### src/rtl/board_reset_button_ctrl.sv
// Board reset sequencer and push-button conditioner (sync, debounce, press pulses, stretched reset).
// Optional macro BOARD_BUTTON_RESET_EN makes a debounced press of button RESET_BTN a reset trigger.
module board_reset_button_ctrl #(
    parameter int N_BUTTONS         = 4,
    parameter int SYNC_STAGES       = 2,
    parameter int DEBOUNCE_CYCLES   = 500000,
    parameter int RESET_HOLD_CYCLES = 1024,
    parameter int RESET_BTN         = 0
) (
    input  logic                 clk,
    input  logic                 rst,
    input  logic [N_BUTTONS-1:0] btn_n,
    input  logic                 sys_rst_req,
    output logic [N_BUTTONS-1:0] btn,
    output logic [N_BUTTONS-1:0] btn_press,
    output logic                 sys_rst_n,
    output logic [7:0]           rst_count
);

    localparam int DW = $clog2(DEBOUNCE_CYCLES + 1);
    localparam int HW = $clog2(RESET_HOLD_CYCLES + 1);
    localparam logic [DW-1:0] DB_LAST   = DW'(DEBOUNCE_CYCLES - 1);
    localparam logic [HW-1:0] HOLD_LAST = HW'(RESET_HOLD_CYCLES - 1);

    for (genvar i = 0; i < N_BUTTONS; i++) begin : g_chan
        logic [SYNC_STAGES-1:0] sync_q;
        logic [DW-1:0]          db_cnt;
        logic                   btn_q;
        logic                   press_q;
        logic                   s;

        assign s            = ~sync_q[SYNC_STAGES-1];
        assign btn[i]       = btn_q;
        assign btn_press[i] = press_q;

        always_ff @(posedge clk or posedge rst) begin
            if (rst) begin
                sync_q  <= '1;
                db_cnt  <= '0;
                btn_q   <= 1'b0;
                press_q <= 1'b0;
            end else begin
                sync_q  <= {sync_q[SYNC_STAGES-2:0], btn_n[i]};
                press_q <= 1'b0;
                // Any cycle agreeing with the current level restarts qualification.
                if (s == btn_q) begin
                    db_cnt <= '0;
                end else if (db_cnt == DB_LAST) begin
                    btn_q   <= s;
                    press_q <= s;
                    db_cnt  <= '0;
                end else begin
                    db_cnt <= db_cnt + 1'b1;
                end
            end
        end
    end

    logic trigger;
`ifdef BOARD_BUTTON_RESET_EN
    assign trigger = sys_rst_req | btn_press[RESET_BTN];
`else
    assign trigger = sys_rst_req;
`endif

    typedef enum logic {StHold, StRun} state_t;
    state_t        state_q;
    logic [HW-1:0] hold_cnt;

    always_ff @(posedge clk or posedge rst) begin
        if (rst) begin
            state_q   <= StHold;
            hold_cnt  <= '0;
            sys_rst_n <= 1'b0;
            rst_count <= 8'd0;
        end else begin
            case (state_q)
                StHold: begin
                    sys_rst_n <= 1'b0;
                    // A trigger at terminal count wins and restarts the hold window.
                    if (trigger) begin
                        hold_cnt <= '0;
                    end else if (hold_cnt == HOLD_LAST) begin
                        state_q   <= StRun;
                        sys_rst_n <= 1'b1;
                    end else begin
                        hold_cnt <= hold_cnt + 1'b1;
                    end
                end
                StRun: begin
                    sys_rst_n <= 1'b1;
                    if (trigger) begin
                        state_q   <= StHold;
                        hold_cnt  <= '0;
                        sys_rst_n <= 1'b0;
                        if (rst_count != 8'hFF) rst_count <= rst_count + 8'd1;
                    end
                end
                default: state_q <= StHold;
            endcase
        end
    end

endmodule

### config.mk
export PLATFORM = ihp-sg13g2
export DESIGN_NAME = board_reset_button_ctrl
export DESIGN_NICKNAME = d
export VERILOG_FILES = /design/src/rtl/board_reset_button_ctrl.sv
export SDC_FILE = /design/constraint.sdc
export NUM_CORES = 1
export LEC_CHECK = 0
export ABC_CLOCK_PERIOD_IN_PS = 4110
export BUFFER_PORTS_ARGS = -buffer_cell sg13g2_buf_2
export CAP_MARGIN = 30
export CORE_MARGIN = 20
export CORE_UTILIZATION = 40
export CTS_CLUSTER_DIAMETER = 60
export DETAILED_ROUTE_END_ITERATION = 10
export HOLD_SLACK_MARGIN = 0.06
export PLACE_DENSITY = 0.58
export SYNTH_ARGS = -nofsm -noshare
export SYNTH_HDL_FRONTEND = slang
export SYNTH_SLANG_ARGS = --single-unit
### constraint.sdc
create_clock -name clk -period 4.11 [get_ports clk]
set_clock_uncertainty 0.2 [all_clocks]
set_input_delay 0.822 -clock clk [delete_from_list [all_inputs] [get_ports clk]]
set_output_delay 0.822 -clock clk [all_outputs]
set_load 0.02 [all_outputs]
-- Word level (Yosys, flattened, before mapping)
Cells that the tools add are included.
- register bits: 112
- input port bits: 7
- logic and storage cells: 76
- $add $sub $neg: 6
- eq/ne operators: 12
- mux-type cells: 24
- bitwise gates (word level): 9
- reductions and logical operators: 6
- operator list (cell ; count):
    19-bit 2-to-1 mux ; 8
    19-bit by 1-bit adder with 19-bit output (second input constant) ; 4
    19-bit equality test (second input constant) ; 4
    11-bit 2-to-1 mux ; 3
    11-bit one-hot mux with 2 select lines ; 1
    11-bit by 1-bit adder with 11-bit output (second input constant) ; 1
    11-bit by 10-bit equality test with 1-bit output (second input constant) ; 1
    1-bit 2-to-1 mux ; 11
    2-bit AND reduction ; 5
    1-bit inverter ; 9
    8-bit by 1-bit adder with 8-bit output (second input constant) ; 1
    8-bit inequality test (second input constant) ; 1
    1-bit equality test ; 4
    3-bit inequality test (second input constant) ; 1
    3-bit AND reduction ; 1
    2-bit inequality test (second input constant) ; 1
    1-bit one-hot mux with 2 select lines ; 1

-- Logic depth before layout (Yosys ltp)
Gate-level depths: netlist of the first run.
- depth in word-level cells: 4
- gate-level depth with buffers: 7
- mapped depth without buffers: 5

-- Least setup slack after synthesis of the first run
No wires, ideal clock.
- path type: input -> register
- from: in sys_rst_req
- to: reg rst_count[6]
- setup time: 120 ps
- data arrival time: 1252 ps
- data required time: 3790 ps
- slack: 2538 ps
- stages on the path: 4
- buffers on the path: 0
- cell sequence: nand2_1 nor2_1 nand3_1 mux2_1
- longest elaborated chain between the ends: 1
- RTL lines (element ; RTL line ; text):
    start: declaration ; 13 ; input logic sys_rst_req,
    3-bit AND reduction (no line) ; -- ;
    end signal: assignment ; 96 ; if (rst_count != 8'hFF) rst_count <= rst_count + 8'd1;
    end: declaration ; 17 ; output logic [7:0] rst_count
Every way passes these cells.
A chain may end at the register's enable or synchronous reset.

==> results of run 1 <==
-- cell families after synthesis --
family | Yosys count | share of synthesized area (%)
simple gates | 266 | 24.31
compound gates | 18 | 1.716
xor+xnor | 80 | 12.20
flops | 112 | 57.65
mux | 3 | 0.5720
buf+inv | 53 | 3.546
-- routing by layer --
| layer | vias to the layer above | part of all wire [%] |
|---|---|---|
| Metal1 | 1916 | - |
| Metal2 | 1517 | 53 |
| Metal3 | 14 | 47 |
| Metal4 | 0 | 0.47 |
| Metal5 | - | 0 |
-- area by class of cell --
class / instances / area [sq um] / area share, %
repair buffers: 51 / 448.2 / 4.259
flip-flops and latches: 112 / 5487 / 52.14
inverters: 27 / 147.0 / 1.397
clock buffers: 17 / 749.3 / 7.121
multi-input cells: 367 / 3692 / 35.09
-- how the worst min path moves through the flow --
| stage | to | slack, ps | depth (start not counted) |
|---|---|---|---|
| 3_5_place_dp | g_chan[0].sync_q[1] | -10 | 0 |
| 2_1_floorplan | g_chan[0].sync_q[1] | -20 | 0 |
| 6_report | hold_cnt[10] | 100 | 2 |
| 3_3_place_gp | g_chan[0].sync_q[1] | -10 | 0 |
| 5_1_grt | g_chan[3].press_q | 130 | 1 |
| 4_1_cts | hold_cnt[10] | 90 | 2 |
-- what timing repair did --
item	4_1_cts	5_1_grt
hold buffers	4	0
setup endpoints to repair	0	0
hold endpoints to repair	4	0
-- placed cells by master (no fill, tap or decap) --
cell type | Yosys | routed
dfrbpq_1 | 112 | 112
nor2_1 | 100 | 100
xor2_1 | 43 | 43
xnor2_1 | 37 | 37
nand2_1 | 36 | 36
inv_1 | 27 | 27
nand3_1 | 26 | 26
nand4_1 | 25 | 25
buf_1 | 25 | 24
buf_2 | 1 | 23
nor3_1 | 21 | 21
buf_16 | 0 | 16
nor4_1 | 13 | 13
nand2b_1 | 10 | 10
a21oi_1 | 10 | 10
o21ai_1 | 8 | 8
and2_1 | 7 | 7
nor2b_1 | 6 | 6
or2_1 | 6 | 6
and4_1 | 4 | 4
dlygate4sd3_1 | 0 | 4
nand3b_1 | 3 | 3
mux2_1 | 3 | 3
and3_1 | 2 | 2
or4_1 | 2 | 2
nor4_2 | 1 | 1
nor3_2 | 1 | 1
nor2_2 | 1 | 1
nand2_2 | 1 | 1
or3_1 | 1 | 1
buf_8 | 0 | 1
-- worst register-to-register path, delay by kind of cell (launching register included) --
family,cells,stage delay (ps)
AND/OR/NAND/NOR,5,1120
flip-flops,1,230
-- power groups by stage --
stage                     clock, uW  sequential, uW  combinational (uW)
after floorplan                   0            1520                29.5
after global placement            0            1510                45.6
after detailed placement          0            1510                46.6
after CTS                       897            1500                48.9
after global routing            927            1500                54.2
final                           875            1500                47.6
-- metrics by stage --
step | cells | utilization [%]
2_1_floorplan | 532 | -
3_3_place_gp | 553 | 41.67
3_5_place_dp | 553 | 41.67
4_1_cts | 574 | 45.17
5_1_grt | 574 | 45.17
6_report | 574 | 45.17
-- flip-flops by register name, summed over array words and instances (netlist names) --
register	count
g_chan.press_q	4
rst_count	8
g_chan.db_cnt	76
hold_cnt	11
g_chan.btn_q	4
g_chan.sync_q	8
state_q	1
==> results.yml, run 1 <==
synth:
  yosysMostFrequentCell: "dfrbpq_1"
  synth_top_area_share_pct: 57.65
  synth_top_cells_by_count: "dfrbpq_1 (112), nor2_1 (100), xor2_1 (43)"
  synthTopCellsByArea: "dfrbpq_1 (58%), nor2_1 (7.6%), xor2_1 (6.6%), xnor2_1 (5.6%), nand4_1 (2.9%)"
  syn_inst: 532
  netlist_area_sq_um: 9517
  ys_seq_elements: 112
  synth_area_leader_cell: "dfrbpq_1"
  seq_area_frac_synth_pct: 57.65
  synth_cell_types: 28
  yosysWarningCount: 1
  ys.flop_type: "dfrbpq_1"
  postSynthAreaPerCell_sq_um: 17.89
  syn-num-nets: 539
route:
  wl_per_cell_um: 21.70
  wirelength_um: 12460
  drtPass1Iterations: 4
  drc_errors: 0
  drtAntennaViolNets: 0
  via_count: 3447
  drt_iter0_markers: 79
  wl_metal3_um: 5822
  wl_metal2_um: 6576
  vias_per_cell: 6.005
  wl_metal4_um: 58
timing:
  timing.fmax_mhz: 489.7
  worstMarginPinSlew_ps: 352.8
  period_share_pct: 49.69
  hold_ws_ps: 95.86
  slew_headroom_pct: 85.93
  period_minus_slack_ps: 2042
  setup_viol: 0
  drv_slew: 0
  rsz0062_at_grt: "false"
  drv_fanout: 1
  finalHoldViolations: 0
  finalWorstSetupSlack_ps: 2068
  fin_tns_setup_ps: 0
critical_path:
  critPathArrivalTime_ps: 1960
  crit_type: "in -> async"
  worstPathMaxFanout: 8
  critPathMaxStageDelay_ps: 250
  crit_required_ps: 4030
  crit_path_end_kind: "async pin"
  reg2reg_depth: 5
  crit_end: "g_chan[2].db_cnt[9]"
  path_buf_inv: 6
  path_depth: 6
  reg2reg_from: "g_chan[3].db_cnt[0]"
  cp_top_family: "buffers and inverters"
  cpMaxStageDelayCell: "buf_1"
  path_cells: "buf_2 > inv_1 > buf_1 > buf_1 > buf_1 > buf_1"
  critPathLaunchType: "input pin"
  r2r-end: "g_chan[3].db_cnt[8]"
  startpoint: "rst"
  rrSetupSlack_ps: 2430
  cp_common_cell: "buf_1"
place:
  place_ws_ps: 1737
  dpl.hpwl_um: 9255
  placed_cell_area_sq_um: 9709
  place_congestion: 0.5013
  io_buffers: 23
clocking:
  cts-root-buf: "buf_8"
  clkTransAtPathRegs_ps: 30
  post_cts_resized: 0
  cts_buffers: 17
  h-tree-depth: 4
  clkLatencyLatePin_ps: 300
  cts_tree: "built"
  cts.path.max_buffers: 2
  clock_sinks: 112
  postCtsSetupRepairBufs: 0
power_and_ir_drop:
  clock_power_share_pct: 36.1
  p_int_uw: 2088
  p_per_area_nw_per_um2: 230.2
  seqPwrFrac_pct: 61.9
  power.total_uw: 2423
  sw_frac_of_total_pct: 13.76
  p_sw_uw: 333.2
  p_leak_uw: 0.8567
  ir_drop_v: 0.001631
  comb_power_share_pct: 2.0
die:
  placementRows: 40
  die_x_um: 194.2
  start_util_pct: 40.85
  die_h_um: 194.2
  core_sq_um: 23300
  die_area_sq_um: 37730
  io_pins: 24
  n_tap_cell: 0
global_route:
  grt_busiest_layer: "Metal2"
  grt_max_degree: 17
  grt_pass1_vias: 3696
  metal3_usage_pct: 8.148
  grt_use_metal2_pct: 11.49
  antenna_found_initial: 0
  grt_util_all_layers_pct: 4.824
  grt-ovfl-total: 0
  use_metal4_pct: 0
  grt_pass1_wl_um: 21360
cells_and_area:
  area_delta_synth_final_pct: 10.58
  nNetsFinal: 583
  finish.instance_area_sq_um: 10520
  fillerInstances: 1335
  diodes: 0
  drive_gt1_share_pct: 7.666
min_path:
  hp-class: "reg -> reg"
  hp-start: "hold_cnt[10]"
run_status:
  violations: "fanout limit"
  status: "complete, but fails checks"
flow_run:
  maxCapViolCount: 0
(Power assumes the default switching activity.)
==> run 2: changes to the inputs <==
--- a/config.mk
+++ b/config.mk
@@ -5,7 +5,7 @@
 export SDC_FILE = /design/constraint.sdc
 export NUM_CORES = 1
 export LEC_CHECK = 0
-export ABC_CLOCK_PERIOD_IN_PS = 4110
+export ABC_CLOCK_PERIOD_IN_PS = 2000
 export BUFFER_PORTS_ARGS = -buffer_cell sg13g2_buf_2
 export CAP_MARGIN = 30
 export CORE_MARGIN = 20
==> constraint.sdc (replaced) <==
create_clock -name clk -period 2 [get_ports clk]
set_clock_uncertainty 0.2 [all_clocks]
set_input_delay 0.4 -clock clk [delete_from_list [all_inputs] [get_ports clk]]
set_output_delay 0.4 -clock clk [all_outputs]
set_load 0.02 [all_outputs]
==> results.yml, run 2 (same netlist as run 1, synthesis figures left out) <==
run_status:
  status: "complete, but fails checks"
  violations: "fanout limit"
timing:
  slew_headroom_pct: 84.05
  worstMarginPinSlew_ps: 399.9
  fin_tns_setup_ps: 0
  rsz0062_at_grt: "false"
  period_minus_slack_ps: 1573
  drv_fanout: 1
  drv_slew: 0
  finalHoldViolations: 0
  period_share_pct: 78.67
  setup_viol: 0
  finalWorstSetupSlack_ps: 426.6
  timing.fmax_mhz: 635.6
critical_path:
  crit_required_ps: 1970
  crit_type: "reg -> reg"
  worstPathMaxFanout: 5
  reg2reg_from: "g_chan[1].db_cnt[0]"
  critPathArrivalTime_ps: 1550
  critPathLaunchType: "register"
  crit_path_end_kind: "register"
  r2r-end: "g_chan[1].db_cnt[17]"
  reg2reg_depth: 5
  rrSetupSlack_ps: 430
min_path:
  min_to: "hold_cnt[10]"
  hold_path_depth: 2
  hp-start: "hold_cnt[10]"
  hp-class: "reg -> reg"
flow_run:
  maxCapViolCount: 0
cells_and_area:
  nNetsFinal: 591
  regArea_sq_um: 5487
  drive_gt1_share_pct: 8.247
  largest_reg_flops: 76
  multiInputGateArea_sq_um: 3692
  final_common_cell: "dfrbpq_1"
  final_cell_mix: "dfrbpq_1 (112), nor2_1 (100), xor2_1 (43), xnor2_1 (37), nand2_1 (36)"
  area_delta_synth_final_pct: 11.65
  top_register: "g_chan.db_cnt"
  utilization_pct: 45.61
  fillerInstances: 1348
  diodes: 0
  reg.largest.list: "g_chan.db_cnt (76), hold_cnt (11)"
global_route:
  grt-ovfl-total: 0
  grt_util_all_layers_pct: 4.877
  grt_max_degree: 17
  grt_pass1_vias: 3753
  grt_pass1_wl_um: 21540
  antenna_found_initial: 0
place:
  place_congestion: 0.4978
  dpl.hpwl_um: 9180
  io_buffers: 23
  place_ws_ps: 438.5
route:
  via_count: 3498
  drtAntennaViolNets: 0
  wirelength_um: 12490
  drtPass1Iterations: 4
  wl_per_cell_um: 21.45
  drt_iter0_markers: 137
  drc_errors: 0
  vias_per_cell: 6.010
clocking:
  clkTransAtPathRegs_ps: 30
  cts_hold_buf: 8
  cts.path.max_buffers: 2
  post_cts_resized: 0
  cts_buffers: 17
  cts_tree: "built"
  postCtsSetupRepairBufs: 0
  clock_sinks: 112
  cts-root-buf: "buf_8"
  clkLatencyLatePin_ps: 300
  h-tree-depth: 4
die:
  die_x_um: 194.2
  io_pins: 24
  start_util_pct: 40.85
  die_h_um: 194.2
  die_area_sq_um: 37730
  core_sq_um: 23300
  n_tap_cell: 0
  placementRows: 40
power_and_ir_drop:
  p_leak_uw: 0.8475
  ir_drop_v: 0.006666
  p_per_area_nw_per_um2: 469.6
run 2: cell count changes in the layout (fill, tap and decap cells not counted), sizes merged:
cell / delta
dlygate4sd3: +4
buf: +4
run 2: worst max-delay path by stage:
stage	startpoint	end	slack [ps]	cells after the start
final	g_chan[1].db_cnt[0]	g_chan[1].db_cnt[17]	430	5
after global routing	g_chan[1].db_cnt[0]	g_chan[1].db_cnt[17]	290	5
after global placement	g_chan[1].db_cnt[0]	g_chan[1].db_cnt[17]	440	5
after floorplan	rst	g_chan[0].btn_q	210	1
after detailed placement	g_chan[1].db_cnt[0]	g_chan[1].db_cnt[17]	440	5
after CTS	g_chan[0].db_cnt[0]	g_chan[0].db_cnt[17]	430	6
run 2: power breakdown:
| part | switching, uW | internal (uW) |
|---|---|---|
| Sequential | 21.9 | 3060 |
| Combinational | 65.9 | 40.7 |
| Clock | 603 | 1200 |
| Total | 691 | 4300 |
run 2: routing by layer:
layer | wire length [um] | GRT usage, %
Metal2 | 6496 | 11.38
Metal3 | 5911 | 8.418
Metal4 | 77 | 0
Metal5 | 0 | 0
run 2: per-stage QoR:
| step | area, sq um | instances | hold slack (ps) | power (uW) |
|---|---|---|---|---|
| 6_report | 10630 | 582 | 85.12 | 4990 |
| 5_1_grt | 10630 | 582 | 100.5 | 5124 |
| 4_1_cts | 10630 | 582 | 86.49 | 5029 |
| 3_5_place_dp | 9745 | 557 | -15.78 | 3209 |
| 3_3_place_gp | 9745 | 557 | -14.04 | 3206 |
| 2_1_floorplan | 9518 | 532 | -16.42 | 3171 |
run 2: cell type report:
cell class | instances | share of cell area (%)
Sequential cell | 112 | 51.64
Inverter | 27 | 1.400
Clock buffer | 17 | 7.053
Multi-Input combinational cell | 367 | 34.75
Timing Repair Buffer | 59 | 5.157
run 2: worst max-delay path, stage by stage (launching register included):
cell and delay, ps:
dfrbpq_1 230, nand4_1 250, nor4_1 420, nand3_1 170, xor2_1 120, nor2_1 70
==> run 3: changes to the inputs <==
--- a/config.mk
+++ b/config.mk
@@ -5,7 +5,7 @@
 export SDC_FILE = /design/constraint.sdc
 export NUM_CORES = 1
 export LEC_CHECK = 0
-export ABC_CLOCK_PERIOD_IN_PS = 2000
+export ABC_CLOCK_PERIOD_IN_PS = 1400
 export BUFFER_PORTS_ARGS = -buffer_cell sg13g2_buf_2
 export CAP_MARGIN = 30
 export CORE_MARGIN = 20
@@ -13,7 +13,7 @@
 export CTS_CLUSTER_DIAMETER = 60
 export DETAILED_ROUTE_END_ITERATION = 10
 export HOLD_SLACK_MARGIN = 0.06
-export PLACE_DENSITY = 0.58
+export PLACE_DENSITY = 0.6
 export SYNTH_ARGS = -nofsm -noshare
 export SYNTH_HDL_FRONTEND = slang
 export SYNTH_SLANG_ARGS = --single-unit
==> constraint.sdc (replaced) <==
create_clock -name clk -period 1.4 [get_ports clk]
set_clock_uncertainty 0.2 [all_clocks]
set_input_delay 0.28 -clock clk [delete_from_list [all_inputs] [get_ports clk]]
set_output_delay 0.28 -clock clk [all_outputs]
set_load 0.02 [all_outputs]
==> results.yml, run 3 (same netlist as run 1, synthesis figures left out) <==
critical_path:
  critPathMaxStageDelay_ps: 240
  path_cells: "nand4_1 > nor3_1 > buf_1 > nand2_1 > xor2_1 > nor2_1"
  rrSetupSlack_ps: 60
  cpMaxStageDelayCell: "nand4_1"
  worstPathMaxFanout: 4
  crit_required_ps: 1370
  crit_path_end_kind: "register"
  critPathArrivalTime_ps: 1310
  critPathLaunchType: "register"
  crit_type: "reg -> reg"
power_and_ir_drop:
  sw_frac_of_total_pct: 13.66
  seqPwrFrac_pct: 61.7
  p_per_area_nw_per_um2: 643.8
  p_sw_uw: 974.4
  comb_power_share_pct: 2.4
  ir_drop_v: 0.008886
  p_leak_uw: 0.8218
  power.total_uw: 7131
  p_int_uw: 6156
  clock_power_share_pct: 35.9
route:
  wl_per_cell_um: 20.68
  wirelength_um: 12940
  drtAntennaViolNets: 0
  via_count: 3668
  vias_per_cell: 5.859
  drc_errors: 0
  drtPass1Iterations: 4
  drt_iter0_markers: 96
cells_and_area:
  final_common_cell: "dfrbpq_1"
  diodes: 0
  reg.largest.list: "g_chan.db_cnt (76), hold_cnt (11)"
  top_register: "g_chan.db_cnt"
  final_cell_mix: "dfrbpq_1 (107), nor2_1 (100), buf_1 (53), xor2_1 (43), buf_2 (38)"
  largest_reg_flops: 76
  area_delta_synth_final_pct: 16.40
  nNetsFinal: 635
  drive_gt1_share_pct: 12.14
global_route:
  grt-ovfl-total: 0
  antenna_found_initial: 0
  grt_pass1_vias: 3833
  grt_pass1_wl_um: 21570
  grt_max_degree: 17
  grt_util_all_layers_pct: 4.835
timing:
  rsz0062_at_grt: "true"
  timing.fmax_mhz: 746.1
  drv_fanout: 1
  worstMarginPinSlew_ps: 257.9
  finalWorstSetupSlack_ps: 59.69
  finalHoldViolations: 0
  period_minus_slack_ps: 1340
  slew_headroom_pct: 89.71
  drv_slew: 0
  setup_viol: 0
  period_share_pct: 95.74
die:
  n_tap_cell: 0
  placementRows: 40
  die_h_um: 194.2
  die_area_sq_um: 37730
  start_util_pct: 40.85
  io_pins: 24
  die_x_um: 194.2
  core_sq_um: 23300
clocking:
  cts.path.max_buffers: 2
  clkTransAtPathRegs_ps: 30
  clock_sinks: 112
  clkLatencyLatePin_ps: 300
  h-tree-depth: 4
  cts_tree: "built"
  cts-root-buf: "buf_8"
  cts_buffers: 17
place:
  io_buffers: 23
  place_ws_ps: 9.389
  dpl.hpwl_um: 9537
  place_congestion: 0.5036
flow_run:
  maxCapViolCount: 0
run_status:
  violations: "fanout limit"
  status: "complete, but fails checks"
min_path:
  hp-class: "reg -> reg"
run 3: cell types whose count changed in the layout (fill, tap and decap cells not counted), moves of 3 or more:
cell / before / now
nor4_1: 13 / 10
dfrbpq_1: 112 / 107
buf_1: 25 / 53
nor4_2: 1 / 4
dfrbpq_2: 0 / 5
buf_2: 26 / 38
run 3: worst max-delay path, delay by kind of cell (launching register included):
kind,cells,cell delay [ps]
flops,1,210
buf+inv,1,140
xor+xnor,1,110
simple gates,4,570
run 3: metrics by stage:
step / cell area [sq um] / util, % / cells / hold WS, ps / TNS, ps
after detailed placement: 10020 / 43.03 / 590 / -13.54 / 0
final: 11080 / 47.55 / 626 / 84.82 / 0
after global placement: 10020 / 43.03 / 590 / -14.74 / 0
after floorplan: 9522 / - / 532 / -16.42 / 0
after global routing: 11080 / 47.55 / 626 / 102.7 / -155.4
after CTS: 10920 / 46.88 / 616 / 92.10 / 0
run 3: timing repair:
item | 4_1_cts | 5_1_grt
hold buffers | 9 | 0
setup buffers | 0 | 10
setup endpoints to repair | 4 | 42
endpoints found under the hold margin | 13 | 0
pin swaps | 1 | 10
gates resized for setup | 1 | 18
run 3: routing by layer:
metal	up-vias	GRT usage [%]	routed length, um
Metal1	2027	-	-
Metal2	1599	11.82	7060
Metal3	42	7.924	5697
Metal4	0	0	186
Metal5	-	0	0
run 3: area by class of cell:
type	instances	area [sq um]
Inverter	27	152.4
Clock buffer	17	749.3
Timing Repair Buffer	103	929.0
Multi-Input combinational cell	367	3750
Sequential cell	112	5496
Fill cell	1345	12220
run 3: power by group through the flow:
stage               Combinational, uW  Clock, uW  Sequential, uW
finish                            174       2560            4400
CTS                               178       2630            4400
global route                      195       2740            4400
detailed placement                161          0            4440
global placement                  159          0            4430
floorplan                        86.7          0            4440
run 3: final timing paths:
check                               startpoint                    to  depth (start not counted)
setup / recovery           g_chan[1].db_cnt[7]  g_chan[1].db_cnt[10]                          6
hold / removal             g_chan[1].db_cnt[0]   g_chan[1].db_cnt[0]                          1
setup reg to reg           g_chan[1].db_cnt[7]  g_chan[1].db_cnt[10]                          6
hold reg to reg            g_chan[1].db_cnt[0]   g_chan[1].db_cnt[0]                          1
max in group asynchronous                  rst          rst_count[3]                          4
min in group asynchronous                  rst  g_chan[0].db_cnt[15]                          3
